**config.mk**
```make
export PLATFORM = ihp-sg13g2
export DESIGN_NAME = ins_seq_decoder
export DESIGN_NICKNAME = d
export VERILOG_FILES = /design/src/rtl/ins_seq_pkg.sv /design/src/rtl/ins_opcode_dec.sv /design/src/rtl/ins_seq_decoder.sv
export SDC_FILE = /design/constraint.sdc
export NUM_CORES = 1
export LEC_CHECK = 0
export ABC_AREA = 1
export BUFFER_PORTS_ARGS = -buffer_cell sg13g2_buf_1
export CELL_PAD_IN_SITES_DETAIL_PLACEMENT = 1
export CELL_PAD_IN_SITES_GLOBAL_PLACEMENT = 1
export CORE_MARGIN = 20
export CORE_UTILIZATION = 41
export CTS_CLUSTER_DIAMETER = 100
export DETAILED_ROUTE_END_ITERATION = 7
export GPL_TIMING_DRIVEN = 1
export PLACE_DENSITY_LB_ADDON = 0.1
export SLEW_MARGIN = 20
export SYNTH_ARGS = -nofsm -noshare
export SYNTH_HDL_FRONTEND = slang
export SYNTH_HIERARCHICAL = 1
export SYNTH_SLANG_ARGS = --single-unit
```
**constraint.sdc**
```tcl
create_clock -name clk -period 1.6 [get_ports clk]
set_input_delay 0.32 -clock clk [delete_from_list [all_inputs] [get_ports clk]]
set_output_delay 0.32 -clock clk [all_outputs]
set_load 0.01 [all_outputs]
```
**src/rtl/ins_seq_pkg.sv**
```systemverilog
// ins_seq_pkg: opcodes, one-hot op bit positions and FSM states for the sequenced decoder
package ins_seq_pkg;
  localparam logic [3:0] OPC_MOV   = 4'b1100;
  localparam logic [3:0] OPC_ADD   = 4'b1001;
  localparam logic [3:0] OPC_SUB   = 4'b0110;
  localparam logic [3:0] OPC_AND   = 4'b1011;
  localparam logic [3:0] OPC_NOT   = 4'b0101;
  localparam logic [3:0] OPC_SHIFT = 4'b1010;
  localparam logic [3:0] OPC_JUMP  = 4'b0011;
  localparam logic [3:0] OPC_IN    = 4'b0010;
  localparam logic [3:0] OPC_OUT   = 4'b0100;
  localparam logic [3:0] OPC_NOP   = 4'b0111;
  localparam logic [3:0] OPC_HALT  = 4'b1000;
  localparam int OP_MOVA = 0;
  localparam int OP_MOVB = 1;
  localparam int OP_MOVC = 2;
  localparam int OP_ADD  = 3;
  localparam int OP_SUB  = 4;
  localparam int OP_AND  = 5;
  localparam int OP_NOT  = 6;
  localparam int OP_RSR  = 7;
  localparam int OP_RSL  = 8;
  localparam int OP_JMP  = 9;
  localparam int OP_JZ   = 10;
  localparam int OP_JC   = 11;
  localparam int OP_IN   = 12;
  localparam int OP_OUT  = 13;
  localparam int OP_NOP  = 14;
  localparam int OP_HALT = 15;
  typedef enum logic [1:0] {S_FETCH, S_EXEC, S_WAIT_IO, S_HALT} state_e;
endpackage

```
**src/rtl/ins_opcode_dec.sv**
```systemverilog
// ins_opcode_dec: combinational instruction word to one-hot op plus class flags
module ins_opcode_dec
  import ins_seq_pkg::*;
#(
  parameter int IR_W = 8
) (
  input  logic [IR_W-1:0] ir,
  output logic [15:0]     op,
  output logic            illegal,
  output logic            is_jump,
  output logic            is_io,
  output logic            is_halt
);
  logic [3:0] opc;
  logic [3:0] m;
  assign opc = ir[IR_W-1 -: 4];
  assign m   = ir[3:0];
  // map opcode and mode bits to exactly the op bits they select; unknown opcodes leave op clear
  always_comb begin
    op      = '0;
    illegal = 1'b0;
    case (opc)
      OPC_MOV: begin
        op[OP_MOVB] = m[3] & m[2];
        op[OP_MOVC] = ~(m[3] & m[2]) & m[1] & m[0];
        op[OP_MOVA] = ~(m[3] & m[2]) & ~(m[1] & m[0]);
      end
      OPC_ADD:   op[OP_ADD] = 1'b1;
      OPC_SUB:   op[OP_SUB] = 1'b1;
      OPC_AND:   op[OP_AND] = 1'b1;
      OPC_NOT:   op[OP_NOT] = 1'b1;
      OPC_SHIFT: begin
        op[OP_RSR] = m[1:0] == 2'b00;
        op[OP_RSL] = m[1:0] != 2'b00;
      end
      OPC_JUMP: begin
        op[OP_JC]  = m[1];
        op[OP_JZ]  = m[0];
        op[OP_JMP] = m[1:0] == 2'b00;
      end
      OPC_IN:   op[OP_IN]   = 1'b1;
      OPC_OUT:  op[OP_OUT]  = 1'b1;
      OPC_NOP:  op[OP_NOP]  = 1'b1;
      OPC_HALT: op[OP_HALT] = 1'b1;
      default:  illegal     = 1'b1;
    endcase
  end
  assign is_jump = opc == OPC_JUMP;
  assign is_io   = (opc == OPC_IN) || (opc == OPC_OUT);
  assign is_halt = opc == OPC_HALT;
endmodule

```
**src/rtl/ins_seq_decoder.sv**
```systemverilog
// ins_seq_decoder: registered instruction decoder with PC control, I/O wait/timeout and halt FSM
module ins_seq_decoder
  import ins_seq_pkg::*;
#(
  parameter int IR_W  = 8,
  parameter int IO_TO = 16
) (
  input  logic            clk,
  input  logic            rst,
  input  logic            en,
  input  logic [IR_W-1:0] ir_in,
  input  logic            ir_valid,
  output logic            ir_ready,
  input  logic            zf,
  input  logic            cf,
  input  logic            io_ack,
  input  logic            resume,
  output logic [15:0]     op,
  output logic            op_valid,
  output logic            pc_inc,
  output logic            pc_load,
  output logic            halted,
  output logic            illegal,
  output logic            io_timeout
);
  localparam int CW = $clog2(IO_TO);
  state_e          state_q, state_d;
  logic [IR_W-1:0] ir_q, ir_d;
  logic            zf_q, zf_d, cf_q, cf_d;
  logic [CW-1:0]   cnt_q, cnt_d;
  logic [15:0]     dec_op;
  logic            dec_ill, is_jump, is_io, is_halt, taken, to_hit, busy;
  ins_opcode_dec #(.IR_W(IR_W)) u_dec (
    .ir      (ir_q),
    .op      (dec_op),
    .illegal (dec_ill),
    .is_jump (is_jump),
    .is_io   (is_io),
    .is_halt (is_halt)
  );
  assign taken  = dec_op[OP_JMP] | (dec_op[OP_JZ] & zf_q) | (dec_op[OP_JC] & cf_q);
  assign to_hit = cnt_q == CW'(IO_TO - 1);
  assign busy   = (state_q == S_EXEC) || (state_q == S_WAIT_IO);
  // state, instruction, flag and timeout registers; en=0 freezes all of them
  always_ff @(posedge clk) begin
    if (rst) begin
      state_q <= S_FETCH;
      ir_q    <= '0;
      zf_q    <= 1'b0;
      cf_q    <= 1'b0;
      cnt_q   <= '0;
    end else if (en) begin
      state_q <= state_d;
      ir_q    <= ir_d;
      zf_q    <= zf_d;
      cf_q    <= cf_d;
      cnt_q   <= cnt_d;
    end
  end
  // next state: capture word and flags on accept, route EXEC by instruction class, count I/O wait
  always_comb begin
    state_d = state_q;
    ir_d    = ir_q;
    zf_d    = zf_q;
    cf_d    = cf_q;
    cnt_d   = cnt_q;
    case (state_q)
      S_FETCH: if (ir_valid) begin
        ir_d    = ir_in;
        zf_d    = zf;
        cf_d    = cf;
        state_d = S_EXEC;
      end
      S_EXEC: begin
        cnt_d   = '0;
        state_d = is_io ? S_WAIT_IO : is_halt ? S_HALT : S_FETCH;
      end
      S_WAIT_IO: begin
        cnt_d   = cnt_q + 1'b1;
        state_d = (io_ack || to_hit) ? S_FETCH : S_WAIT_IO;
      end
      S_HALT:  state_d = resume ? S_FETCH : S_HALT;
      default: state_d = S_FETCH;
    endcase
  end
  // outputs decoded from registered state and instruction; strobes and pulses gated by en
  always_comb begin
    ir_ready   = en && state_q == S_FETCH;
    op         = busy ? dec_op : '0;
    op_valid   = en && ((state_q == S_EXEC && !dec_ill) || state_q == S_WAIT_IO);
    pc_load    = en && state_q == S_EXEC && is_jump && taken;
    pc_inc     = en && ((state_q == S_EXEC && (is_jump ? !taken : !(is_io || is_halt)))
                        || (state_q == S_WAIT_IO && (io_ack || to_hit)));
    halted     = state_q == S_HALT;
    illegal    = en && state_q == S_EXEC && dec_ill;
    io_timeout = en && state_q == S_WAIT_IO && !io_ack && to_hit;
  end
endmodule

```
[Word level (Yosys, flattened, before mapping)]
Cells that the tools add are included.
Word-level totals
  register bits after elaboration: 16
  output and inout port bits: 23
  logic and storage cells: 84
Operators by class
  add/subtract/negate cells: 1
  eq/ne operators: 16
  mux-type cells: 21
  bitwise logic cells: 11
  reductions and logical operators: 30
Operators with widths (number)
  $eq A4 B4 Y1 const B: 6
  $eq A4 B3 Y1 const B: 4
  $mux W16: 1
  $logic_and A1 B1 Y1: 13
  $mux W2: 6
  $reduce_or A11 Y1: 1
  $mux W1: 10
  $eq A4 B2 Y1 const B: 2
  $pmux W2 S4: 1
  $pmux W4 S2: 1
  $and A1 B1 Y1: 7
  $logic_or A1 B1 Y1: 6
  $mux W3: 2
  $add A4 B1 Y4 const B: 1
  $eq A2 B2 Y1 const B: 2
  $logic_not A2 Y1: 2
  $reduce_and A2 Y1: 2
  $reduce_bool A2 Y1: 2
  $logic_not A1 Y1: 3
  $reduce_and A3 Y1: 1
  $eq A2 B1 Y1 const B: 1
  $ne A2 B2 Y1 const B: 1
  $not A1 Y1: 2
  $or A1 B1 Y1: 2

[Logic depth before layout (Yosys ltp)]
Gate-level depths: netlist (run 1).
  depth in word-level cells: 10
  depth in mapped cells: 9

[Cells and area by module]
The synthesis (run 1) kept the hierarchy.
By module, submodules not included
  ins_seq_decoder: instances 1, cells an instance 138, area each 1736.4 µm²
  ins_opcode_dec: instances 1, cells an instance 42, area each 326.6 µm²

[Least setup slack after synthesis (run 1)]
No wires, ideal clock.
  path kind: register to output
  from: reg ir_q[5]
  to: out pc_inc
  arrival time: 0.768 ns
  data required time: 1.280 ns
  setup slack: 0.512 ns
  stages on the path, launching flop included: 7
  path buffers: 0
  cell sequence: dfrbpq_1 -> nand2_1 -> o21ai_1 -> nor2_1 -> or2_1 -> nand3_1 -> nand2b_1
RTL lines
  from (decl): RTL line ins_seq_decoder.sv:28  | logic [IR_W-1:0] ir_q, ir_d;
  from (signal assigned): RTL line ins_seq_decoder.sv:54  | ir_q <= ir_d;
  $eq A4 B2 Y1 or $eq A4 B3 Y1 (tied branches): RTL line ins_opcode_dec.sv:49  | assign is_io = (opc == OPC_IN) || (opc == OPC_OUT);
  $logic_or A1 B1 Y1 *: RTL line ins_opcode_dec.sv:49
  net is_io: RTL line ins_seq_decoder.sv:32  | logic dec_ill, is_jump, is_io, is_halt, taken, to_hit, busy;
  $logic_or A1 B1 Y1 *: RTL line ins_seq_decoder.sv:92  | pc_inc = en && ((state_q == S_EXEC && (is_jump ? !taken : !(is_io || is_halt)))
  $logic_not A1 Y1 *: RTL line ins_seq_decoder.sv:92
  $mux W1 *: RTL line ins_seq_decoder.sv:92
  $logic_and A1 B1 Y1 *: RTL line ins_seq_decoder.sv:92
  $logic_or A1 B1 Y1 *: RTL line ins_seq_decoder.sv:93  | || (state_q == S_WAIT_IO && (io_ack || to_hit)));
  $logic_and A1 B1 Y1 *: RTL line ins_seq_decoder.sv:92
  to (decl): RTL line ins_seq_decoder.sv:20  | output logic pc_inc,
The timed path passes the listed nets; every way through them passes the cells marked *.

[Final worst setup path (run 1)]
Ends and elaborated chain as after synthesis.

==> results.toml, run 1 <==
[synthesis]
synthTopCellsByArea = "dfrbpq_1, nand2_1, nor2b_1"
postSynthCellCount = 180
synthFlopType = "dfrbpq_1"
synth.top_cell.area_share_pct = 38.0
syn_area_mm2 = 0.00206
ys_top_cells_by_count = "inv_1, nand2_1, nor2_1, nor2b_1, dfrbpq_1"
yosysWarnings = 4
yosysTopAreaCell = "dfrbpq_1"
synth.yosys.seq_area_share_pct = 38.0
ys_types = 17
ys_seq_elements = 16
synth.most_common_cell = "inv_1"
syn_area_per_cell_um2 = 11.5

[critical_path]
setup.worst_path.end_class = "output pin"
worstRegToRegCells = 5
cpPeakStageDelay_ns = 0.25
r2r-start = "state_q[0]$_SDFFE_PP0P_"
reg2reg_to = "ir_q[0]$_SDFFE_PP0P_"
timing.critical_path.to = "pc_inc"
critical_path_required_ns = 1.28
critPathKind = "reg2out"
crit_buf_inv = 1
slowest_stage = "dfrbpq_1"
rrSetupSlack_ns = 0.43
crit_chain = "nand2_1 > o21ai_1 > nor2_1 > or2_1 > nand3_1 > nand2b_1 > buf_1"
cp_max_fo = 7
path_delay_family = "simple AND/OR/NAND/NOR gates"
crit_start = "ir_q[5]$_SDFFE_PP0P_"
startpoint_type = "register"
crit_arrival_ns = 1.14
cp.depth = 7

[place]
port_buffers = 38
hpwl_um = 4210
gp_congestion = 0.522
place_area_mm2 = 0.00245

[sta]
final.setup.tns_ns = 0
maxSlewHeadroom_pct = 89.0
slew_violations = 0
period_needed_ns = 1.46
drv_fanout = 0
hold_viol_final = 0
setup_violations = 0
fin_skew_ns = 0.00161
period_share_pct = 91.0
whs_ns = 0.283
rsz0062_at_grt = "false"
tightest_slew_ns = 0.277
fmax_mhz = 687

[cts]
clkTransAtPathRegs_ns = 0.04
htree_levels = 2
numCtsBuffers = 5
cts-root-buf = "buf_4"
clk_latency_ns = 0.18
cts.path.max_buffers = 2
cts_tree = "built"
clock_sinks = 16

[drt]
drcViolationCount = 0
routedWlPerCell_um = 20.3
ant_nets = 0
dr.first_iter.drc_count = 59
vias_per_cell = 4.97
wl_um = 4870
dr.pass1.iters = 4
num_vias = 1193

[cells_and_area]
num_antenna_cells = 0
seqCellArea_um2 = 786
multiInputGateArea_mm2 = 0.00104
nets = 258
finalInstanceArea_mm2 = 0.00255
fillers = 415
drive_above_1_share_pct = 5.00
area_growth_pct = 23.4

[floorplanning]
tap_cells = 0
dieArea_mm2 = 0.0123
dieHeight_um = 111
io_pins = 39
die_w_um = 111
num_rows = 18
core-area_mm2 = 0.00480
start_util_pct = 43.0

[global_routing]
grt_pass1_vias = 1269
track_usage_pct = 5.95
antenna_found_initial = 0
grt_pass1_wl_um = 7990
grt_overflow = 0
grt_max_degree = 9

[pwr]
vdd_drop_max_uv = 4500
p_leak_nw = 115
power_density_mw_per_mm2 = 368

[flow_run]
cap_violations = 0

[worst_hold_path]
min_path_type = "in2reg"

[outcome]
outcome = "finished clean"
metrics by stage:
stage / setup WS, ns / power (mW) / std cells / util, %
2_1_floorplan: 0.512 / 0.690 / 195 / -
3_3_place_gp: 0.330 / 0.730 / 234 / 51.1
3_5_place_dp: 0.323 / 0.737 / 234 / 51.1
4_1_cts: 0.103 / 0.943 / 239 / 52.6
5_1_grt: 0.0234 / 0.985 / 240 / 53.0
6_report: 0.144 / 0.936 / 240 / 53.0
cells by family after synthesis:
kind of cell	after synthesis	synth area share [%]
and+or+nand+nor	92	36.5
AOI/OAI and AO/OA	30	13.2
xor gates and xnor gates	1	0.704
other	1	0.352
DFF	16	38.0
buffers and inverters	40	11.3
report_power, final:
group | internal [mW] | total [mW] | switching (mW)
registers | 0.574 | 0.590 | 0.0164
logic | 0.0506 | 0.142 | 0.0912
clock network | 0.114 | 0.204 | 0.0898
routing by layer:
layer   GRT usage (%)  wire, um  up-vias  share of wire (%)
Metal2           17.0      2830      511                 58
Metal4              0        82        0                1.7
Metal5              0         0        -                  0
Metal3           8.06      1960       10                 40
Metal1              -         -      672                  -
placed cells by master, fill, tap and decap left out:
master    count
nand2_1      27
o21ai_1      15
and2_1        1
nor2_2        3
nor3_1        7
nand3_1       9
buf_4         6
inv_4         1
buf_2         1
nand2b_1      2
dfrbpq_2      1
buf_1        43
nor2_1       21
dfrbpq_1     15
tiehi        16
nor2b_1      21
inv_1        34
a21oi_1      15
xnor2_1       1
or2_1         1
state kept, by name (all words and copies together) (netlist names):
name / cells
cf_q: 1
ir_q: 8
cnt_q: 4
zf_q: 1
state_q: 2
cell type report:
type / count / area share, %
tie: 16 / 4.56
clock buffer: 5 / 2.85
sequential: 16 / 30.9
multi-input combinational: 123 / 40.8
timing repair buffer: 45 / 13.2
inverter: 35 / 7.70
how the worst min path moves through the flow:
stage	startpoint	to	slack (ns)	cells past startpoint
global route	rst	state_q[0]$_SDFFE_PP0P_	0.28	2
CTS	rst	state_q[0]$_SDFFE_PP0P_	0.28	2
floorplan	ir_q[3]$_SDFFE_PP0P_	ir_q[3]$_SDFFE_PP0P_	0.27	2
finish	rst	state_q[0]$_SDFFE_PP0P_	0.28	2
detailed placement	ir_q[3]$_SDFFE_PP0P_	ir_q[3]$_SDFFE_PP0P_	0.28	2
global placement	cnt_q[3]$_SDFFE_PP0P_	cnt_q[3]$_SDFFE_PP0P_	0.28	2
repair_timing:
action / in CTS / in global routing
hold endpoints to repair: 0 / 0
hold buffers: 0 / 0
setup buffers: 0 / 1
gates resized for setup: 0 / 2
endpoints found under the setup margin: 0 / 2
worst reg2reg max path: stages (launching register included):
cell	delay, ns
dfrbpq_1	0.24
nor2_1	0.14
nand3_1	0.28
buf_1	0.19
o21ai_1	0.13
a21oi_1	0.06
No activity file was read; power rests on OpenSTA's default activity.
==> inputs of run 2 (changes only) <==
--- a/config.mk
+++ b/config.mk
@@ -5,12 +5,11 @@
 export SDC_FILE = /design/constraint.sdc
 export NUM_CORES = 1
 export LEC_CHECK = 0
-export ABC_AREA = 1
 export BUFFER_PORTS_ARGS = -buffer_cell sg13g2_buf_1
 export CELL_PAD_IN_SITES_DETAIL_PLACEMENT = 1
 export CELL_PAD_IN_SITES_GLOBAL_PLACEMENT = 1
 export CORE_MARGIN = 20
-export CORE_UTILIZATION = 41
+export CORE_UTILIZATION = 43
 export CTS_CLUSTER_DIAMETER = 100
 export DETAILED_ROUTE_END_ITERATION = 7
 export GPL_TIMING_DRIVEN = 1
==> results.toml, run 2 <==
[place]
hpwl_um = 4260
port_buffers = 38
gp_congestion = 0.502
placedCellCount = 229

[global_routing]
grt_pass1_wl_um = 8130
grt_max_degree = 9
top_usage_layer = "Metal2"
grt_pass1_vias = 1313
grt_overflow = 0
antenna_found_initial = 0
gr-usage-metal3_pct = 8.02
use_metal4_pct = 0
track_usage_pct = 5.73
grt_use_metal2_pct = 16.0

[cells_and_area]
layout_commonest_cell = "buf_1"
max_flop_register = "ir_q"
reg_top3 = "ir_q x8, cnt_q x4, state_q x2"
seqCellArea_um2 = 787
final_cell_mix = "buf_1, nand2_1, nor2_1"
num_antenna_cells = 0
area_growth_pct = 17.4
nets = 252
fillers = 394
drive_above_1_share_pct = 7.69
multiInputGateArea_mm2 = 0.00130
final-instance-count-excl-fill = 234
largest_register_ffs = 8

[sta]
slew_violations = 0
period_needed_ns = 1.51
fin_skew_ns = 0.00680
drv_fanout = 0
maxSlewHeadroom_pct = 91.4
rsz0062_at_grt = "false"
period_share_pct = 94.3
tightest_slew_ns = 0.215
hold_viol_final = 0
setup_violations = 0
fmax_mhz = 663
final.setup.tns_ns = 0

[synthesis]
ys_seq_elements = 16
yosysWarnings = 4
yosysTopAreaCell = "dfrbpq_1"
ys_types = 32
postSynthCellCount = 175
syn_area_per_cell_um2 = 13.0
synth.yosys.seq_area_share_pct = 34.4
synthFlopType = "dfrbpq_1"
synthTopCellsByArea = "dfrbpq_1, nand2_1, and2_1"
synth.most_common_cell = "nand2_1"
synth.top_cell.area_share_pct = 34.4
ys_top_cells_by_count = "nand2_1, nor2_1, and2_1"
syn_area_mm2 = 0.00228

[outcome]
outcome = "finished clean"

[cts]
clkTransAtPathRegs_ns = 0.03
numCtsBuffers = 5
clk_latency_ns = 0.18
cts_setup_buffers = 0
cts_tree = "built"
htree_levels = 2
cts.path.max_buffers = 2
clock_sinks = 16
cts-root-buf = "buf_4"
hold_buffers = 0

[drt]
wl_um = 5050
vias_per_cell = 5.44
dr.pass1.iters = 4
drcViolationCount = 0
ant_nets = 0
num_vias = 1272
dr.first_iter.drc_count = 48
routedWlPerCell_um = 21.6

[pwr]
combPwrFrac_pct = 11.5
power.switching_mw = 0.164
power_density_mw_per_mm2 = 328
vdd_drop_max_uv = 2280
clock_power_share_pct = 23.2
p_leak_nw = 121
seqPwrFrac_pct = 65.3
switching_share_pct = 18.8
p_int_mw = 0.712

[critical_path]
cp_max_fo = 8
crit_arrival_ns = 1.19
path_delay_family = "simple AND/OR/NAND/NOR gates"
critPathKind = "reg2out"
slowest_stage = "dfrbpq_1"
cpPeakStageDelay_ns = 0.26
critical_path_required_ns = 1.28
startpoint_type = "register"
crit_chain = "nand2_2 > nor3_1 > a221oi_1 > nand2b_1 > nand4_1 > o21ai_1 > buf_1"
crit_buf_inv = 1
setup.worst_path.end_class = "output pin"

[floorplanning]
dieHeight_um = 113
dieArea_mm2 = 0.0127
num_rows = 18
start_util_pct = 46.2
tap_cells = 0
core-area_mm2 = 0.00493
io_pins = 39
die_w_um = 113

[worst_hold_path]
min_path_type = "reg2reg"

[flow_run]
cap_violations = 0
[run 2: what timing repair did]
| action | 4_1_cts | 5_1_grt |
|---|---|---|
| resized for setup | 0 | 5 |
| endpoints found under the setup margin | 0 | 2 |
| hold endpoints to repair | 0 | 0 |
[run 2: cell families (layout without fill, tap and decap cells)]
logic type                count (synthesis)  count (layout)  share of synthesized area, %
other                                     1              16                         0.319
buffers and inverters                    17              61                          9.32
xor gates and xnor gates                  1               1                         0.637
AOI/OAI and AO/OA                        31              31                          13.8
and+or+nand+nor                         109             109                          41.5
DFF                                      16              16                          34.4
[run 2: per-layer routing]
layer   wire length (um)  share of wire, %  up-vias
Metal4                33              0.65        0
Metal5                 0                 0        -
Metal3              2160                43        6
Metal2              2860                57      565
Metal1                 -                 -      701
[run 2: worst paths after layout]
check                           slack, ns                     from  cells after the start                   end
worst max-delay path                 0.09     ir_q[5]$_SDFFE_PP0P_                      7                pc_inc
worst min-delay path                 0.29     ir_q[2]$_SDFFE_PP0P_                      2  ir_q[2]$_SDFFE_PP0P_
worst min register to register       0.29     ir_q[2]$_SDFFE_PP0P_                      2  ir_q[2]$_SDFFE_PP0P_
worst max register to register       0.39  state_q[0]$_SDFFE_PP0P_                      6  ir_q[4]$_SDFFE_PP0P_
[run 2: worst register-to-register path: cells and delay by family (launching register included)]
kind | cells | stage delay [ns]
flops | 1 | 0.23
compound gates | 1 | 0.09
simple gates | 3 | 0.40
buf+inv | 2 | 0.35
[run 2: through the flow]
step | instance area (um^2) | worst slack (ns) | util (%) | power (mW) | hold slack [ns]
finish | 2670 | 0.0908 | 54.2 | 0.876 | 0.295
global route | 2670 | 0.000244 | 54.2 | 0.915 | 0.299
detailed placement | 2570 | 0.205 | 52.2 | 0.676 | 0.290
floorplan | 2390 | 0.437 | - | 0.661 | 0.270
global placement | 2570 | 0.294 | 52.2 | 0.671 | 0.287
CTS | 2650 | 0.00821 | 53.7 | 0.882 | 0.300
[run 2: layout make-up]
class,count,area share (%)
repair buffers,49,13.3
tie cells,16,4.34
clock buffers,5,2.72
inverters,7,1.70
flip-flops and latches,16,29.5
multi-input cells,141,48.5
[run 2: power by group through the flow]
stage               Sequential [mW]  Clock, mW  Combinational, mW
global route                  0.573      0.227              0.115
CTS                           0.571      0.211              0.100
finish                        0.572      0.203              0.101
global placement              0.576          0             0.0945
detailed placement            0.577          0             0.0996
floorplan                     0.573          0             0.0877
==> inputs of run 3 (changes only) <==
--- a/config.mk
+++ b/config.mk
@@ -8,8 +8,9 @@
 export BUFFER_PORTS_ARGS = -buffer_cell sg13g2_buf_1
 export CELL_PAD_IN_SITES_DETAIL_PLACEMENT = 1
 export CELL_PAD_IN_SITES_GLOBAL_PLACEMENT = 1
+export CORE_ASPECT_RATIO = 1.1
 export CORE_MARGIN = 20
-export CORE_UTILIZATION = 43
+export CORE_UTILIZATION = 36
 export CTS_CLUSTER_DIAMETER = 100
 export DETAILED_ROUTE_END_ITERATION = 7
 export GPL_TIMING_DRIVEN = 1
==> constraint.sdc (replaced) <==
create_clock -name clk -period 1.2 [get_ports clk]
set_input_delay 0.24 -clock clk [delete_from_list [all_inputs] [get_ports clk]]
set_output_delay 0.24 -clock clk [all_outputs]
set_load 0.01 [all_outputs]
==> results.toml, run 3 (synthesized netlist as in run 2, its figures left out) <==
[sta]
fin_skew_ns = 0.00375
maxSlewHeadroom_pct = 93.6
drv_fanout = 0
period_needed_ns = 1.35
setup_ws_ns = -0.147
whs_ns = 0.204
hold_viol_final = 0
period_share_pct = 112
setup_violations = 5
fmax_mhz = 742
rsz0062_at_grt = "true"
slew_violations = 0
tightest_slew_ns = 0.161

[drt]
dr.first_iter.drc_count = 39
wl_um = 5910
ant_nets = 0
dr.pass1.iters = 4
drcViolationCount = 0
vias_per_cell = 5.35
routedWlPerCell_um = 22.2
num_vias = 1423

[floorplanning]
dieArea_mm2 = 0.0143
tap_cells = 0
dieHeight_um = 123
die_w_um = 116
start_util_pct = 38.1
num_rows = 21
core-area_mm2 = 0.00598
io_pins = 39

[worst_hold_path]
min_path_type = "in2reg"
min_from = "rst"
holdPathEnd = "ir_q[2]$_SDFFE_PP0P_"
min_path_cells = 2

[cells_and_area]
layout_commonest_cell = "buf_1"
final_cell_mix = "buf_1, nand2_1, buf_2"
nets = 284
max_flop_register = "ir_q"
postLayoutCoreUtil_pct = 51.9
reg_top3 = "ir_q x8, cnt_q x4, state_q x2"
fillers = 476
drive_above_1_share_pct = 23.7
largest_register_ffs = 8
area_growth_pct = 36.4
finalInstanceArea_mm2 = 0.00311
num_antenna_cells = 0

[cts]
cts.path.max_buffers = 2
htree_levels = 2
cts_tree = "built"
numCtsBuffers = 5
cts-root-buf = "buf_4"
clkTransAtPathRegs_ns = 0.04
clock_sinks = 16
hold_buffers = 0
clk_latency_ns = 0.18

[critical_path]
setup.worst_path.end_class = "output pin"
rrSetupSlack_ns = 0.12
crit_start = "ir_q[6]$_SDFFE_PP0P_"
startpoint_type = "register"
critical_path_required_ns = 0.96
critPathKind = "reg2out"
crit_arrival_ns = 1.11
cp_max_fo = 5
worstRegToRegCells = 7
r2r-start = "ir_q[6]$_SDFFE_PP0P_"
reg2reg_to = "state_q[0]$_SDFFE_PP0P_"

[place]
dp_slack_ns = -0.0457
port_buffers = 38
hpwl_um = 4560
gp_congestion = 0.516
place_area_mm2 = 0.00267

[global_routing]
track_usage_pct = 5.68
grt_pass1_vias = 1412
grt_pass1_wl_um = 9160
grt_max_degree = 9
antenna_found_initial = 0
grt_overflow = 0

[pwr]
p_int_mw = 0.984
combPwrFrac_pct = 15.4
clock_power_share_pct = 23.0
power.switching_mw = 0.248
seqPwrFrac_pct = 61.6
finalPower_mw = 1.23
p_leak_nw = 161
power_density_mw_per_mm2 = 397
switching_share_pct = 20.1
vdd_drop_max_uv = 2560

[outcome]
outcome = "finished with violations"
violations = "negative setup slack"

[flow_run]
cap_violations = 0
==> run 3: timing repair <==
action,CTS,global route
gates resized for setup,27,27
setup buffers,9,12
pin swaps,8,8
setup endpoints to repair,20,24
cloned,0,0
==> run 3: power by group through the flow <==
stage	Combinational, mW	Sequential (mW)	Clock, mW
finish	0.190	0.759	0.283
global route	0.211	0.759	0.310
CTS	0.176	0.758	0.289
detailed placement	0.148	0.764	0
global placement	0.143	0.763	0
floorplan	0.117	0.765	0
==> run 3: how the worst max path moves through the flow <==
stage | end | slack, ns | cells past startpoint
3_3_place_gp | pc_inc | 0.04 | 7
2_1_floorplan | pc_inc | 0.12 | 6
3_5_place_dp | pc_inc | -0.05 | 7
4_1_cts | pc_inc | -0.12 | 7
6_report | pc_load | -0.15 | 7
5_1_grt | pc_load | -0.21 | 7
==> run 3: per-layer routing <==
metal   routed length [um]  global-route usage, %  part of all wire (%)
Metal4                  47                      0                  0.80
Metal3                2410                   8.00                    41
Metal2                3450                   15.8                    58
Metal5                   0                      0                     0
==> run 3: final cells by class <==
cell class	count	area [um^2]	share of cell area [%]
Clock buffer	5	72.6	2.34
Sequential cell	16	793	25.5
Inverter	7	50.8	1.64
Tie cell	16	116	3.74
Timing Repair Buffer	81	731	23.5
Multi-Input combinational cell	141	1340	43.2
==> run 3: worst max-delay path, cell delays in order (launching register included) <==
cell,delay (ns)
dfrbpq_2,0.19
or2_2,0.18
nor3_2,0.11
a221oi_1,0.11
nand2b_1,0.12
buf_1,0.08
nor2_2,0.04
buf_2,0.08
==> run 3: per-stage QoR <==
step | cells | TNS, ns
2_1_floorplan | 190 | 0
3_3_place_gp | 242 | 0
3_5_place_dp | 242 | -0.0649
4_1_cts | 256 | -0.291
5_1_grt | 266 | -1.46
6_report | 266 | -0.308
